--- src/rtl/pe_link_fifo.sv ---
// pe_link_fifo: elastic word buffer between a producer PE's onfifo/opfifo
// and the next PE's infifo; registered read port, sticky error flags.
module pe_link_fifo #(
  parameter int DW       = 16,
  parameter int DEPTH    = 16,
  parameter int AF_LEVEL = 12
) (
  input  logic                     clk,
  input  logic                     rst_n,
  input  logic                     clr,
  input  logic                     wr_en,
  input  logic [DW-1:0]            wr_data,
  output logic                     full,
  output logic                     almost_full,
  input  logic                     rd_en,
  output logic [DW-1:0]            rd_data,
  output logic                     rd_valid,
  output logic                     empty,
  output logic [$clog2(DEPTH):0]   count,
  output logic                     ovf,
  output logic                     udf
);

  localparam int AW = $clog2(DEPTH);
  localparam int CW = AW + 1;

  logic [DW-1:0] mem [DEPTH];
  logic [AW-1:0] wr_ptr;
  logic [AW-1:0] rd_ptr;
  logic          wr_acc;
  logic          rd_acc;

  assign full        = (count == CW'(DEPTH));
  assign empty       = (count == '0);
  assign almost_full = (count >= CW'(AF_LEVEL));

  assign wr_acc = wr_en & ~full;
  assign rd_acc = rd_en & ~empty;

  // Storage: not reset; a flush only moves the pointers.
  always_ff @(posedge clk) begin
    if (wr_acc && !clr) begin
      mem[wr_ptr] <= wr_data;
    end
  end

  // Pointers, occupancy, read port and sticky error flags.
  always_ff @(posedge clk or negedge rst_n) begin
    if (!rst_n) begin
      wr_ptr   <= '0;
      rd_ptr   <= '0;
      count    <= '0;
      rd_data  <= '0;
      rd_valid <= 1'b0;
      ovf      <= 1'b0;
      udf      <= 1'b0;
    end else if (clr) begin
      wr_ptr   <= '0;
      rd_ptr   <= '0;
      count    <= '0;
      rd_valid <= 1'b0;
      ovf      <= 1'b0;
      udf      <= 1'b0;
    end else begin
      if (wr_acc) begin
        wr_ptr <= wr_ptr + AW'(1);
      end
      if (rd_acc) begin
        rd_data <= mem[rd_ptr];
        rd_ptr  <= rd_ptr + AW'(1);
      end
      rd_valid <= rd_acc;
      count    <= count + CW'(wr_acc) - CW'(rd_acc);
      ovf      <= ovf | (wr_en & full);
      udf      <= udf | (rd_en & empty);
    end
  end

endmodule

--- config.mk ---
export PLATFORM = asap7
export DESIGN_NAME = pe_link_fifo
export DESIGN_NICKNAME = d
export VERILOG_FILES = /design/src/rtl/pe_link_fifo.sv
export SDC_FILE = /design/constraint.sdc
export NUM_CORES = 1
export LEC_CHECK = 0
export BUFFER_PORTS_ARGS = -buffer_cell BUFx2_ASAP7_75t_R
export CORE_MARGIN = 0.5
export CORE_UTILIZATION = 50
export CORNER = BC
export CTS_CLUSTER_DIAMETER = 25
export CTS_CLUSTER_SIZE = 20
export DETAILED_ROUTE_END_ITERATION = 7
export GPL_ROUTABILITY_DRIVEN = 0
export PLACE_DENSITY = 0.76
export SYNTH_ARGS = -nofsm -noshare
export SYNTH_HDL_FRONTEND = slang
export SYNTH_SLANG_ARGS = --single-unit
--- constraint.sdc ---
# times in ps, capacitances in fF
create_clock -name clk -period 300 [get_ports clk]
set_input_delay 30 -clock clk [delete_from_list [all_inputs] [get_ports clk]]
set_output_delay 30 -clock clk [all_outputs]
set_load 1 [all_outputs]
--- asap7_excerpts/config.mk ---
# Some lines of asap7/config.mk
# A value set with ?= is a default, which the design's own settings replace.
export DONT_USE_CELLS          = *x1p*_ASAP7* *xp*_ASAP7*
export DONT_USE_CELLS          += SDF* ICG*
export IO_PLACER_H             ?= M4
export IO_PLACER_V             ?= M5
export PLACE_DENSITY ?= 0.60
export MIN_ROUTING_LAYER       ?= M2
export MIN_CLK_ROUTING_LAYER   ?= M4
export MAX_ROUTING_LAYER       ?= M7
--- asap7_excerpts/tech.lef ---
# Some lines of asap7/lef/asap7_tech_1x_201209.lef
LAYER M1
  TYPE ROUTING ;
  DIRECTION VERTICAL ;
  PITCH 0.036 ;
  WIDTH 0.018 ;
END M1
LAYER M2
  TYPE ROUTING ;
  DIRECTION HORIZONTAL ;
  WIDTH 0.018 ;
  PITCH 0.045 0.036 ;
END M2
LAYER M3
  TYPE ROUTING ;
  DIRECTION VERTICAL ;
  PITCH 0.036 ;
  WIDTH 0.018 ;
END M3
LAYER M4
  TYPE ROUTING ;
  DIRECTION HORIZONTAL ;
  PITCH 0.048 ;
  WIDTH 0.024 ;
END M4
LAYER M5
  TYPE ROUTING ;
  DIRECTION VERTICAL ;
  PITCH 0.048 ;
  WIDTH 0.024 ;
END M5
LAYER M6
  TYPE ROUTING ;
  DIRECTION HORIZONTAL ;
  PITCH 0.064 ;
  WIDTH 0.032 ;
END M6
LAYER M7
  TYPE ROUTING ;
  DIRECTION VERTICAL ;
  PITCH 0.064 ;
  WIDTH 0.032 ;
  TYPE ROUTING ;
  DIRECTION VERTICAL ;
END M7
# Some lines of asap7/lef/asap7sc7p5t_28_R_1x_220121a.lef
SITE asap7sc7p5t
  CLASS CORE ;
  SIZE 0.054 BY 0.270 ;
END asap7sc7p5t
--- asap7_excerpts/setRC.tcl ---
# Some lines of asap7/setRC.tcl
# kohm/um and fF/um, for estimates until the routed wires are extracted.
set_layer_rc -layer M2 -resistance 4.62311E-02 -capacitance 1.84542E-01
set_layer_rc -layer M3 -resistance 3.63251E-02 -capacitance 1.53955E-01
set_layer_rc -layer M4 -resistance 2.03083E-02 -capacitance 1.89434E-01
set_layer_rc -layer M5 -resistance 1.93005E-02 -capacitance 1.71593E-01
set_layer_rc -layer M6 -resistance 1.18619E-02 -capacitance 1.76146E-01
set_layer_rc -layer M7 -resistance 1.25311E-02 -capacitance 1.47030E-01
set_wire_rc -signal -resistance 3.23151E-02 -capacitance 1.73323E-01
set_wire_rc -clock -resistance 5.13971E-02 -capacitance 1.44549E-01
--- asap7_excerpts/cells.lib ---
/* Parts of the Liberty data used for synthesis and timing (excerpt, values as in the source).
   Cells: for some kinds of gate, the type with the most instances after synthesis of run 1. It also
   covers part of the worst setup path after synthesis of run 1. Some of that path's arcs have their
   delay table, with only the index points near the path's slews and loads. The other tables are
   samples, cut to their first index points. All files have the units and conditions of the first.
   Everything else is left out. */
/* asap7/lib/NLDM/asap7sc7p5t_AO_RVT_FF_nldm_211120.lib.gz */
library (asap7sc7p5t_AO_RVT_FF_nldm_211120) {
  delay_model : table_lookup;
  capacitive_load_unit (1,ff);
  leakage_power_unit : "1pW";
  time_unit : "1ps";
  voltage_unit : "1V";
  nom_temperature : 0;
  nom_voltage : 0.77;
  operating_conditions (PVT_0P77V_0C) {
    process : 1;
    temperature : 0;
    voltage : 0.77;
  }
  lu_table_template (delay_template_7x7_x1) {
    variable_1 : input_net_transition;
    variable_2 : total_output_net_capacitance;
  }
  cell (AO21x1_ASAP7_75t_R) {
    area : 0.08748;
    leakage_power () {
      value : 82.0151;
    }
    pin (Y) {
      direction : output;
      function : "(A1 * A2) + (B)";
    }
    pin (A1) {
      direction : input;
      capacitance : 0.620008;
    }
    pin (A2) {
      direction : input;
      capacitance : 0.634173;
    }
    pin (B) {
      direction : input;
      capacitance : 0.634463;
    }
  }
  cell (AOI21x1_ASAP7_75t_R) {
    area : 0.11664;
    pin (Y) {
      direction : output;
      function : "(!A1 * !B) + (!A2 * !B)";
      timing () {
        related_pin : "A2";
        timing_sense : negative_unate;
        timing_type : combinational;
        cell_fall (delay_template_7x7_x1) {
          index_1 ("10, 20, 40");
          index_2 ("2.88, 5.76");
          values ( \
            "11.4528, 17.2284", \
            "13.3079, 19.2672", \
            "16.0728, 22.8223" \
          );
        }
      }
    }
    pin (A1) {
      direction : input;
      capacitance : 1.23979;
    }
    pin (A2) {
      direction : input;
      capacitance : 1.08977;
    }
    pin (B) {
      direction : input;
      capacitance : 1.24162;
    }
  }
}
/* asap7/lib/NLDM/asap7sc7p5t_INVBUF_RVT_FF_nldm_220122.lib.gz */
library (asap7sc7p5t_INVBUF_RVT_FF_nldm_211120) {
  cell (BUFx2_ASAP7_75t_R) {
    area : 0.0729;
    leakage_power () {
      value : 86.9786;
    }
    pin (Y) {
      direction : output;
      function : "A";
    }
    pin (A) {
      direction : input;
      capacitance : 0.577042;
    }
  }
}
/* asap7/lib/NLDM/asap7sc7p5t_SIMPLE_RVT_FF_nldm_211120.lib.gz */
library (asap7sc7p5t_SIMPLE_RVT_FF_nldm_250407) {
  lu_table_template (delay_template_7x7) {
    variable_1 : input_net_transition;
    variable_2 : total_output_net_capacitance;
  }
  cell (AND2x2_ASAP7_75t_R) {
    area : 0.08748;
    cell_leakage_power : 91.3895;
    leakage_power () {
      value : 91.3895;
    }
    pin (Y) {
      direction : output;
      function : "(A * B)";
    }
    pin (A) {
      direction : input;
      capacitance : 0.565527;
    }
    pin (B) {
      direction : input;
      capacitance : 0.577011;
    }
  }
  cell (AND4x2_ASAP7_75t_R) {
    area : 0.11664;
    pin (Y) {
      direction : output;
      function : "(A * B * C * D)";
      timing () {
        related_pin : "C";
        timing_sense : positive_unate;
        timing_type : combinational;
        cell_rise (delay_template_7x7) {
          index_1 ("20, 40, 80, 160");
          index_2 ("1.44, 2.88");
          values ( \
            "28.2123, 31.4812", \
            "30.7819, 34.1187", \
            "34.9204, 38.3055", \
            "41.2708, 44.787" \
          );
        }
      }
    }
    pin (A) {
      direction : input;
      capacitance : 0.656848;
    }
    pin (B) {
      direction : input;
      capacitance : 0.613642;
    }
    pin (C) {
      direction : input;
      capacitance : 0.611367;
    }
    pin (D) {
      direction : input;
      capacitance : 0.629098;
    }
  }
  cell (NOR2x1_ASAP7_75t_R) {
    area : 0.08748;
    cell_leakage_power : 45.8729;
    leakage_power () {
      value : 45.8729;
    }
    pin (Y) {
      direction : output;
      function : "(!A * !B)";
      timing () {
        related_pin : "A";
        timing_sense : negative_unate;
        timing_type : combinational;
        cell_fall (delay_template_7x7) {
          index_1 ("20, 40, 80");
          index_2 ("0.72, 1.44");
          values ( \
            "10.7685, 13.0528", \
            "13.8616, 16.8677", \
            "18.0619, 21.9238" \
          );
        }
      }
    }
    pin (A) {
      direction : input;
      capacitance : 1.08944;
    }
    pin (B) {
      direction : input;
      capacitance : 1.10419;
    }
  }
  cell (OR2x2_ASAP7_75t_R) {
    area : 0.08748;
    pin (Y) {
      direction : output;
      function : "(A) + (B)";
      timing () {
        related_pin : "B";
        timing_sense : positive_unate;
        timing_type : combinational;
        cell_fall (delay_template_7x7) {
          index_1 ("5, 10");
          index_2 ("1.44, 2.88");
          values ( \
            "16.225, 18.6723", \
            "17.7157, 20.1673" \
          );
        }
      }
    }
    pin (A) {
      direction : input;
      capacitance : 0.574119;
    }
    pin (B) {
      direction : input;
      capacitance : 0.572042;
    }
  }
}
/* asap7/lib/NLDM/asap7sc7p5t_SEQ_RVT_FF_nldm_220123.lib */
library (asap7sc7p5t_SEQ_RVT_FF_nldm_220123) {
  lu_table_template (delay_template_7x7) {
    variable_1 : input_net_transition;
    variable_2 : total_output_net_capacitance;
  }
  power_lut_template (passive_power_template_7x1) {
    variable_1 : input_transition_time;
  }
  cell (DFFASRHQNx1_ASAP7_75t_R) {
    area : 0.37908;
    pin (QN) {
      direction : output;
      function : "IQN";
      timing () {
        related_pin : "CLK";
        timing_sense : non_unate;
        timing_type : rising_edge;
        cell_rise (delay_template_7x7) {
          index_1 ("5, 10, 20");
          index_2 ("2.88, 5.76");
          values ( \
            "46.3054, 55.9834", \
            "47.8334, 57.5094", \
            "50.5411, 60.2201" \
          );
        }
      }
    }
    pin (CLK) {
      direction : input;
      capacitance : 0.503152;
    }
    pin (D) {
      direction : input;
      capacitance : 0.623429;
    }
    pin (RESETN) {
      direction : input;
      capacitance : 0.802909;
    }
    pin (SETN) {
      direction : input;
      capacitance : 1.16446;
    }
    ff (IQN,IQNN) {
      clear : "!SETN";
      clocked_on : "CLK";
      next_state : "!D";
      preset : "!RESETN";
    }
  }
  cell (DFFHQNx1_ASAP7_75t_R) {
    area : 0.2916;
    leakage_power () {
      value : 150.698;
    }
    pin (QN) {
      direction : output;
      function : "IQN";
    }
    pin (CLK) {
      direction : input;
      capacitance : 0.52201;
      internal_power () {
        when : "(!D * !QN)";
        fall_power (passive_power_template_7x1) {
          index_1 ("5, 10, 20");
          values ( \
            "0.729938, 0.724046, 0.718802" \
          );
        }
      }
    }
    pin (D) {
      direction : input;
      capacitance : 0.62135;
    }
    ff (IQN,IQNN) {
      clocked_on : "CLK";
      next_state : "!D";
    }
  }
}
The excerpt's cells in the synthesized netlist of run 1.
Cells by type: AO21x1 (number 318, area of all instances 27.819 um^2); DFFHQNx1 (number 256, area of all instances 74.650 um^2); NOR2x1 (number 197, area of all instances 17.234 um^2); AND2x2 (number 128, area of all instances 11.197 um^2); BUFx2 (number 75, area of all instances 5.468 um^2); DFFASRHQNx1 (number 32, area of all instances 12.131 um^2); OR2x2 (number 15, area of all instances 1.312 um^2); AND4x2 (number 7, area of all instances 0.816 um^2); AOI21x1 (number 3, area of all instances 0.350 um^2); types not in the excerpt (25) (number 362, area of all instances 38.214 um^2); all cells (number 1393, area of all instances 189.190 um^2).

Slew, load and delay along the worst setup path after synthesis of run 1. OpenSTA, ideal clock, no wires.

Path type: register to register. Clock arrival at the launching flip-flop: 0.0 ps.

Arc by arc: DFFASRHQNx1 (pins CLK->QN, edges rise->rise, input slew 0.0 ps, output load 5.11 fF, cell delay 52.3 ps, output arrival 52.3 ps); AND4x2 (pins C->Y, edges rise->rise, input slew 40.2 ps, output load 2.30 fF, cell delay 32.8 ps, output arrival 85.1 ps); AOI21x1 (pins A2->Y, edges rise->fall, input slew 15.1 ps, output load 4.33 fF, cell delay 15.4 ps, output arrival 100.4 ps); BUFx6f (pins A->Y, edges fall->fall, input slew 25.7 ps, output load 8.61 fF, cell delay 20.7 ps, output arrival 121.2 ps); XNOR2x2 (pins B->Y, edges fall->fall, input slew 11.3 ps, output load 1.49 fF, cell delay 20.0 ps, output arrival 141.2 ps); OR2x2 (pins B->Y, edges fall->fall, input slew 8.9 ps, output load 1.65 fF, cell delay 17.8 ps, output arrival 158.9 ps); FAx1 (pins CI->CON, edges fall->rise, input slew 9.0 ps, output load 2.75 fF, cell delay 25.4 ps, output arrival 184.3 ps); NOR2x1 (pins A->Y, edges rise->fall, input slew 48.1 ps, output load 0.63 fF, cell delay 14.3 ps, output arrival 198.7 ps); AO21x1 (pins B->Y, edges fall->fall, input slew 15.6 ps, output load 0.92 fF, cell delay 17.9 ps, output arrival 216.5 ps); XNOR2x2 (pins B->Y, edges fall->rise, input slew 8.9 ps, output load 0.58 fF, cell delay 20.1 ps, output arrival 236.6 ps); AND2x2 (pins B->Y, edges rise->rise, input slew 6.6 ps, output load 0.62 fF, cell delay 13.6 ps, output arrival 250.2 ps).

Arrival time: 250.2 ps. Required time: 285.4 ps. Path slack: 35.2 ps.

==> metrics, run 1 <==
CTS root buf=BUFx4; proportion of layout cells with a drive suffix above 1=28.20%; Die H=approximately 20 um; die area=~420 um^2; launching point of the worst reg2reg path=count[2]; Pre-Repair DR Iteration Count=4; YS warnings=1; hpwl dp=2.263 mm; Post-Syn Area per Cell=0.1358 um^2; Vias/cell=7.894; fin cells=approximately 1,600; Reg clk slew, reported paths=19 ps; Core ar.=371.6 um^2; via count of the routed design=12,460; WL M2=1.515 mm; endpoints failing setup=0; Post-Place Cell Area=191.0 um^2; max-cap viol count=0; max_slew headroom=59.49%; fraction of registers with async set/reset=11.11%; M4 wire length=~400 um; CP arrival=~330 ps; post-layout total power=4.449 mW; count of cell types in the netlist=34; Critical Path RT=around 360 ps; GR Overflow Total=0; RSZ-0062 raised after global routing=false; FF-to-FF End=count[4]; CTS tree=built; later-pin clock latency in the skew report=70 ps; synth top area cells=DFFHQNx1, AO21x1, NOR2x1; period utilisation layout=90.83%; Rows=slightly above 70; largest net degree at the start of global routing=75; post-synthesis sequential area ratio=45.87%; DRT antenna net count=0; WS Path Type=flop to flop; VDD IR-drop max=approximately 0.0080 V; Cells after Synth=about 1,400; Mapped Area=189.2 um^2; failing checks=negative hold slack; Initial Util=50.91%; crit end category=flop; num ports=48; Commonest cells post-synth=AO21x1, DFFHQNx1, NOR2x1; Worst Hold Class=input pin to asynchronous set/reset pin; cell count after placement=1,521; first-pass GRT wire length=5.817 mm; Final min period=272.5 ps; DRC viols=0; # diodes=0; fmax=approximately 3700 MHz; worst slew pin tran=~130 ps; skew final=4.935 ps; PD cells=22,570 mW/mm^2; ys flop type=DFFHQNx1; total clock buffers created by CTS=18; Port Buffer Count=47; Crit Path Max Fanout=7; Die Width=20.45 um; DRT iter0 DRCs=351; crit path launch type=flop; Fin. Hold Viols=2; crit path launch=count[2]; routed wl M3=1.796 mm; top-count cell post-synth=AO21x1; Sequential Area=86.78 um^2; vias in the first global route=10,940; design area=197.1 um^2; H-tree depth=1; # fillers=1,807; Core Util, Final=53.04%; cell accounting for the most synthesized area=DFFHQNx1; Multi-input gate area=90.28 um^2; top routing layer used=M5; clock tree buffer depth=3; WL final=around 3.8 mm; Clock Sinks=288; setup tns final=0 ps; setup ws final=27.50 ps; nets=around 1,400; Leak=122.8 nW; final hold slack=-0.8835 ps; Yosys top cell area share=approximately two fifths; Reg2Reg Depth=9; drt wl/cell=2.403 um; Seq cells post-synth=288; Final Max Tran Viols=0; worst slack at placement=about 32 ps; status=finished with violations; post-CTS setup buffer count=0; setup slack, reg-to-reg=around 28 ps; Total Routing Usage GR=10.90%; P&R area growth vs syn=4.193%
## report_power, final
part | switching [mW] | internal (mW)
combinational | 0.703 | 0.870
sequential | 0.213 | 1.89
clock | 0.458 | 0.309
total | 1.37 | 3.07
## area by class of cell
type / instances / area share, %
flip-flops and latches: 288 / 44.02
tie cells: 32 / 0.7101
multi-input cells: 945 / 45.80
clock inverters: 1 / 0.1775
well taps: 142 / 2.101
repair buffers: 103 / 4.401
inverters: 39 / 0.8802
clock buffers: 28 / 1.908
## state kept, by name, summed over array words and instances (netlist names)
register / cells
rd_ptr: 4
count: 5
udf: 1
rd_data: 16
rd_valid: 1
ovf: 1
mem: 256
wr_ptr: 4
## cells by family after synthesis
kind of cell / synth area share, %
AO/OA/AOI/OAI: 26.09
XOR/XNOR: 0.5934
adder cells (fa/ha/maj): 0.1079
buffers and inverters: 6.389
flip-flops: 45.87
other: 0.02312
AND/OR/NAND/NOR: 20.93
## worst max-delay path by stage
stage | end | slack [ps] | cells after the start
after CTS | count[4] | 30 | 9
after global routing | count[4] | 21 | 9
after floorplan | count[4] | 35 | 10
after detailed placement | count[4] | 32 | 9
final | count[4] | 28 | 9
after global placement | count[4] | 36 | 9
## critical path, stage by stage (launching register included)
cell and delay, ps:
DFFASRHQNx1 60, AND5x2 34, NOR2x1 20, XNOR2x2 31, OR2x2 18, FAx1 27, NOR2x1 16, AO21x1 19
XNOR2x2 21, AND2x2 14
## placed cells by master (no fill, tap or decap), types with 2 or more instances in the layout
cell	n
AND2x2	128
AND3x1	6
AND3x4	4
AND4x1	3
AND4x2	7
AND5x1	2
AO21x1	318
AO21x2	11
AO221x1	40
AO22x1	12
AOI21x1	3
BUFx2	84
BUFx3	15
BUFx4	3
BUFx6f	13
BUFx8	16
DFFASRHQNx1	32
DFFHQNx1	256
INVx1	37
INVx2	2
NAND2x1	66
NOR2x1	197
OA211x2	13
OA21x2	68
OA33x2	12
OAI21x1	16
OAI22x1	4
OR2x2	15
OR3x1	6
OR4x2	4
TIEHIx1	32
XNOR2x2	7
## per-layer routing
metal  GRT usage [%]  up-vias
M7                 0        -
M6                 0        0
M5             1.626        0
M4             1.643       49
M3             22.04      729
M2             27.72     6922
M1                 -     4756
## timing repair
| action | CTS | global route |
|---|---|---|
| hold buffers | 27 | 1 |
| endpoints found under the hold margin | 292 | 1 |
| resized for setup | 0 | 0 |
Power figures use the tool's default switching activity.
==> run 2, diff against run 1 <==
- ABC_AREA: not set -> 1
- PLACE_DENSITY: 0.76 -> 0.75
==> metrics, run 2 <==
setup ws final=20.13 ps (was 27.50 ps); max-cap viol count=0 (unchanged); largest family of logic cells by synthesized area=compound AO/OA/AOI/OAI gates (unchanged); Fin. Hold Viols=1 (was 2); Reg2Reg Depth=12 (was 9); largest net degree at the start of global routing=88 (was 75); Rows=78 (was 71); worst slack at placement=23.72 ps (was 31.67 ps); via count of the routed design=14,600 (was 12,460); CTS tree=built (unchanged); count of cell types in the netlist=33 (was 34); Core Util, Final=51.92% (was 53.04%); Cells after Synth=1,704 (was 1,393); crit end category=flop (unchanged); total clock buffers created by CTS=18 (unchanged); period utilisation layout=93.29% (was 90.83%); proportion of layout cells with a drive suffix above 1=25.65% (was 28.20%); Final Max Tran Viols=0 (unchanged); synth top area cells=DFFHQNx1, NAND2x1, AOI21x1 (was DFFHQNx1, AO21x1, NOR2x1); RSZ-0062 raised after global routing=false (unchanged); Final min period=279.9 ps (was 272.5 ps); Worst path max stage delay=54 ps (was 60 ps); Clock Sinks=288 (unchanged); clock tree buffer depth=3 (unchanged); VDD IR-drop max=0.008880 V (was 0.007982 V); Pre-Repair DR Iteration Count=4 (unchanged); Simple-Gate Fraction of Synth Area=22.81% (was 20.93%); most frequent cells in the layout=DFFHQNx1, NAND2x1, INVx1 (was AO21x1, DFFHQNx1, NOR2x1); Initial Util=50.25% (was 50.91%); endpoints failing setup=0 (unchanged); top-count cell post-synth=DFFHQNx1 (was AO21x1); post-synthesis compound-gate area fraction=27.21% (was 26.09%); Total Routing Usage GR=11.35% (was 10.90%); failing checks=negative hold slack (unchanged); post-layout total power=4.637 mW (was 4.449 mW); CTS root buf=BUFx4 (unchanged); commonest non-fill, non-tap cell in the layout=DFFHQNx1 (was AO21x1); DRT antenna net count=0 (unchanged); fraction of the mapped netlist area in adder cells=0.09159% (was 0.1079%); max_slew headroom=33.66% (was 59.49%); DRT iter0 DRCs=279 (was 351); vias in the first global route=12,980 (was 10,940); post-synthesis sequential area ratio=38.94% (was 45.87%); max reg flops=256 (unchanged); skew final=5.559 ps (was 4.935 ps); DRC viols=0 (unchanged); Post-Place Cell Area=222.5 um^2 (was 191.0 um^2); Worst Hold Class=input pin to asynchronous set/reset pin (unchanged); WS Path Type=flop to flop (unchanged); H-tree depth=1 (unchanged); design area=230.3 um^2 (was 197.1 um^2); crit path launch type=flop (unchanged); CP bufs+invs=2 (was 0); PD cells=20,140 mW/mm^2 (was 22,570 mW/mm^2); setup slack, reg-to-reg=20 ps (was 28 ps); CP max-delay cell=DFFASRHQNx1 (unchanged); later-pin clock latency in the skew report=73 ps (was 70 ps); Gates resized, CTS repair=0 (unchanged); Crit Path Max Fanout=6 (was 7); cell accounting for the most synthesized area=DFFHQNx1 (unchanged); Die H=22.11 um (was 20.45 um); setup tns final=0 ps (unchanged); Core ar.=443.5 um^2 (was 371.6 um^2); cell mode on critical path=NAND2x1; status=finished with violations (unchanged); ys flop type=DFFHQNx1 (unchanged); GR Overflow Total=0 (unchanged); nets=1,790 (was 1,449); launching point of the worst reg2reg path=count[0] (was count[2]); Post-Syn Area per Cell=0.1308 um^2 (was 0.1358 um^2); num ports=48 (unchanged); crit-path cells=NAND2x1, INVx1, NAND2x1, OAI21x1, NAND2x1, AO21x1, FAx1, INVx1, NOR2x1, AO32x1, AND2x2, NOR2x1 (was AND5x2, NOR2x1, XNOR2x2, OR2x2, FAx1, NOR2x1, AO21x1, XNOR2x2, AND2x2); Crit path max-delay family=simple AND/OR/NAND/NOR gates (unchanged); CP arrival=340 ps (was 332 ps); drt wl/cell=2.367 um (was 2.403 um); # diodes=0 (unchanged); Mapped Area=222.9 um^2 (was 189.2 um^2); P&R area growth vs syn=3.323% (was 4.193%); Port Buffer Count=47 (unchanged); Yosys top cell area share=33.49% (was 39.46%); first-pass GRT wire length=7.046 mm (was 5.817 mm); Largest Register=mem (unchanged); worst slew pin tran=212.3 ps (was 129.6 ps); final hold slack=-0.08787 ps (was -0.8835 ps); Reg clk slew, reported paths=19 ps (about the same); CTS Hold Buffers Added=42 (was 27); # fillers=2,174 (was 1,807); WL final=4.577 mm (was 3.792 mm); post-CTS setup buffer count=0 (unchanged); Seq cells post-synth=288 (unchanged); hpwl dp=2.885 mm (was 2.263 mm); Leak=145.3 nW (was 122.8 nW); fmax=3573 MHz (was 3670 MHz); fraction of registers with async set/reset=11.11% (unchanged); Critical Path RT=360 ps (was 359 ps); xor/xnor share of the synthesized area=0.1439% (was 0.5934%); Commonest cells post-synth=DFFHQNx1, NAND2x1, INVx1 (was AO21x1, DFFHQNx1, NOR2x1); YS warnings=1 (unchanged); die area=488.9 um^2 (was 418.2 um^2); Top Registers=mem x256, rd_data x16, count x5 (unchanged); Vias/cell=7.547 (was 7.894); FF-to-FF End=count[4] (unchanged); Die Width=22.11 um (was 20.45 um)
[run 2: changes by cell type after synthesis, sizes merged, moves of 15 or more]
cell	change
NOR2	+20
AND2	-121
NAND2	+176
INV	+160
NAND3	+17
AO21	-139
OAI21	+53
OA21	+92
AO221	-24
AOI21	+140
OR2	-15
[run 2: report_power, final]
| group | switching [mW] | internal, mW |
|---|---|---|
| registers | 0.136 | 1.81 |
| logic | 1.03 | 0.847 |
| clock network | 0.472 | 0.343 |
| total | 1.63 | 3.00 |
[run 2: per-stage QoR]
| stage | hold slack, ps | std cells |
|---|---|---|
| 2_1_floorplan | 13.10 | 1735 |
| 3_3_place_gp | 44.03 | 1859 |
| 3_5_place_dp | 44.01 | 1859 |
| 4_1_cts | 0.08561 | 1931 |
| 5_1_grt | 0.1132 | 1934 |
| 6_report | -0.08787 | 1934 |
[run 2: worst max path at each step]
stage | from | end | cells past startpoint
2_1_floorplan | count[1] | count[4] | 12
3_3_place_gp | count[0] | count[4] | 12
3_5_place_dp | count[0] | count[4] | 12
4_1_cts | count[0] | count[4] | 12
5_1_grt | count[0] | count[4] | 12
6_report | count[0] | count[4] | 12
[run 2: cell type report]
class	instances	area [um^2]	area share, %
multi-input combinational	1083	112.0	48.64
sequential	288	86.78	37.69
timing repair buffer	146	12.19	5.293
inverter	199	8.894	3.862
tap	156	4.549	1.975
clock buffer	29	4.097	1.779
tie	32	1.400	0.6078
clock inverter	1	0.3499	0.1520
[run 2: kinds of logic (layout without fill, tap and decap cells)]
group,count (synthesis),after routing
AO/OA/AOI/OAI,583,583
AND/OR/NAND/NOR,497,497
buffers and inverters,332,375
flip-flops,288,288
XOR/XNOR,2,2
adder cells (fa/ha/maj),1,1
other,1,32
[run 2: routing by layer]
layer,routed length (um),global-route usage (%),up-vias
M4,548,1.961,56
M3,2128,22.20,896
M5,78,1.359,0
M7,0,0,-
M6,0,0,0
M1,-,-,5543
M2,1821,29.95,8101
[run 2: worst reg2reg max path, stage by stage, from the launching register on]
cell         delay [ps]
DFFASRHQNx1          54
NAND2x1              24
INVx1                14
NAND2x1              21
OAI21x1              22
NAND2x1              14
AO21x1               20
FAx1                 16
INVx1                17
NOR2x1               13
AO32x1               27
AND2x2               18
NOR2x1                8
==> run 3, diff against run 2 <==
- BUFFER_PORTS_ARGS: -buffer_cell BUFx2_ASAP7_75t_R -> -buffer_cell BUFx3_ASAP7_75t_R
- CELL_PAD_IN_SITES_DETAIL_PLACEMENT: not set -> 0
- CELL_PAD_IN_SITES_GLOBAL_PLACEMENT: not set -> 1
- PLACE_DENSITY: 0.75 -> 0.88
==> metrics, run 3 (synthesis gave the netlist of run 2 again) <==
drt wl/cell=2.408 um (was 2.367 um); Die Width=22.11 um (unchanged); fmax=3601 MHz (was 3573 MHz); CTS tree=built (unchanged); proportion of layout cells with a drive suffix above 1=26.06% (was 25.65%); status=complete, no violations (was finished with violations); most frequent cells in the layout=DFFHQNx1, NAND2x1, INVx1 (unchanged); DRT iter0 DRCs=231 (was 279); Reg clk slew, reported paths=20 ps (was 19 ps); Worst path max stage delay=54 ps (about the same); crit-path cells=NAND2x1, INVx1, NAND2x1, OAI21x1, NAND2x1, AO21x1, FAx1, INVx1, NOR2x1, AO32x1, AND2x2, NOR2x1 (unchanged); Final Max Tran Viols=0 (unchanged); vias in the first global route=13,110 (was 12,980); CP bufs+invs=2 (unchanged); Core ar.=443.5 um^2 (unchanged); num ports=48 (unchanged); # fillers=2,230 (was 2,174); Sw Share=35.49% (was 35.23%); P&R area growth vs syn=3.899% (was 3.323%); Critical Path RT=361 ps (was 360 ps); skew final=6.612 ps (was 5.559 ps); CP arrival=339 ps (was 340 ps); die area=488.9 um^2 (unchanged); Rows=78 (unchanged); Port Buffer Count=47 (unchanged); Fin. Hold Viols=0 (was 1); nets=1,801 (was 1,790); endpoints failing setup=0 (unchanged); WL final=4.681 mm (was 4.577 mm); Top Registers=mem x256, rd_data x16, count x5 (unchanged); DRT antenna net count=0 (unchanged); Sequential Area=86.78 um^2 (unchanged); # diodes=0 (unchanged); VDD IR-drop max=0.007089 V (was 0.008880 V); CTS root buf=BUFx4 (unchanged); Leak=146.8 nW (was 145.3 nW); crit path launch type=flop (unchanged); Vias/cell=7.531 (was 7.547); largest net degree at the start of global routing=67 (was 88); sequential share of power=42.1% (was 42.0%); PD cells=19,990 mW/mm^2 (was 20,140 mW/mm^2); Clk pwr share=16.8% (was 17.6%); crit end category=flop (unchanged); Initial Util=50.25% (unchanged); Sw Pwr=1.642 mW (was 1.634 mW); later-pin clock latency in the skew report=73 ps (about the same); setup slack, reg-to-reg=22 ps (was 20 ps); hpwl dp=2.848 mm (was 2.885 mm); Logic pwr share=41.1% (was 40.4%); cell mode on critical path=NAND2x1 (unchanged); Post-Place Cell Area=223.1 um^2 (was 222.5 um^2); period utilisation layout=92.56% (was 93.29%); RSZ-0062 raised after global routing=false (unchanged); max-cap viol count=0 (unchanged); Internal=2.985 mW (was 3.003 mW); CP max-delay cell=DFFASRHQNx1 (unchanged); Pre-Repair DR Iteration Count=4 (unchanged); Total Routing Usage GR=11.64% (was 11.35%); Crit path max-delay family=simple AND/OR/NAND/NOR gates (unchanged); setup tns final=0 ps (unchanged); max reg flops=256 (unchanged); design area=231.6 um^2 (was 230.3 um^2); first-pass GRT wire length=7.172 mm (was 7.046 mm); Crit Path Max Fanout=4 (was 6); Final min period=277.7 ps (was 279.9 ps); post-CTS setup buffer count=0 (unchanged); total clock buffers created by CTS=18 (unchanged); clock tree buffer depth=3 (unchanged); worst slew pin tran=155.4 ps (was 212.3 ps); Worst Hold Class=input pin to flop (was input pin to asynchronous set/reset pin); commonest non-fill, non-tap cell in the layout=DFFHQNx1 (unchanged); Multi-input gate area=112.0 um^2 (unchanged); H-tree depth=1 (unchanged); Die H=22.11 um (unchanged); GR Overflow Total=0 (unchanged); max_slew headroom=51.42% (was 33.66%); via count of the routed design=14,640 (was 14,600); Largest Register=mem (unchanged); post-layout total power=4.628 mW (was 4.637 mW); Clock Sinks=288 (unchanged); DRC viols=0 (unchanged); WS Path Type=flop to flop (unchanged)
## run 3: area by class of cell
type / count / share of cell area (%)
Clock inverter: 1 / 0.1511
Clock buffer: 28 / 1.624
Timing Repair Buffer: 157 / 5.963
Multi-Input combinational cell: 1083 / 48.38
Tie cell: 32 / 0.6045
Inverter: 199 / 3.841
Sequential cell: 288 / 37.48
Tap cell: 156 / 1.964
## run 3: routing by layer
layer / vias up / track usage (%) / routed length [um]
M2: 8228 / 30.13 / 1871
M7: - / 0 / 0
M4: 49 / 1.729 / 485
M3: 799 / 23.57 / 2259
M1: 5564 / - / -
M5: 0 / 1.268 / 64
M6: 0 / 0 / 0
## run 3: path summary, 6_finish.rpt
kind,startpoint,endpoint,depth (start not counted)
hold reg to reg,mem[15][14],mem[15][14],2
setup reg to reg,count[0],count[4],12
hold / removal,wr_data[0],mem[2][0],5
min in group asynchronous,rst_n,rd_data[2],4
setup / recovery,count[0],count[4],12
max in group asynchronous,rst_n,rd_data[9],4
## run 3: tightest hold or removal path, cell delays in order
cell and delay [ps]:
BUFx2 11, BUFx2 12, BUFx3 13, INVx1 16, OAI21x1 8
## run 3: timing repair
item / CTS / global route
endpoints found under the hold margin: 297 / 4
hold buffers: 58 / 1
resized for setup: 0 / 0
## run 3: per-stage QoR
step / setup WS (ps) / cells / hold slack [ps] / util, %
3_5_place_dp: 25.34 / 1856 / 40.89 / 50.31
2_1_floorplan: 36.47 / 1735 / 13.10 / -
4_1_cts: 24.09 / 1943 / 0.1840 / 52.19
5_1_grt: 13.57 / 1944 / 0.1216 / 52.21
6_report: 22.32 / 1944 / 3.584 / 52.21
3_3_place_gp: 27.73 / 1856 / 41.52 / 50.31
## run 3: power groups by stage
| stage | combinational (mW) | sequential [mW] | clock, mW |
|---|---|---|---|
| 3_3_place_gp | 1.85 | 2.00 | 0 |
| 2_1_floorplan | 1.64 | 1.99 | 0 |
| 5_1_grt | 1.97 | 1.96 | 0.822 |
| 6_report | 1.90 | 1.95 | 0.778 |
| 4_1_cts | 1.89 | 1.95 | 0.781 |
| 3_5_place_dp | 1.87 | 2.01 | 0 |
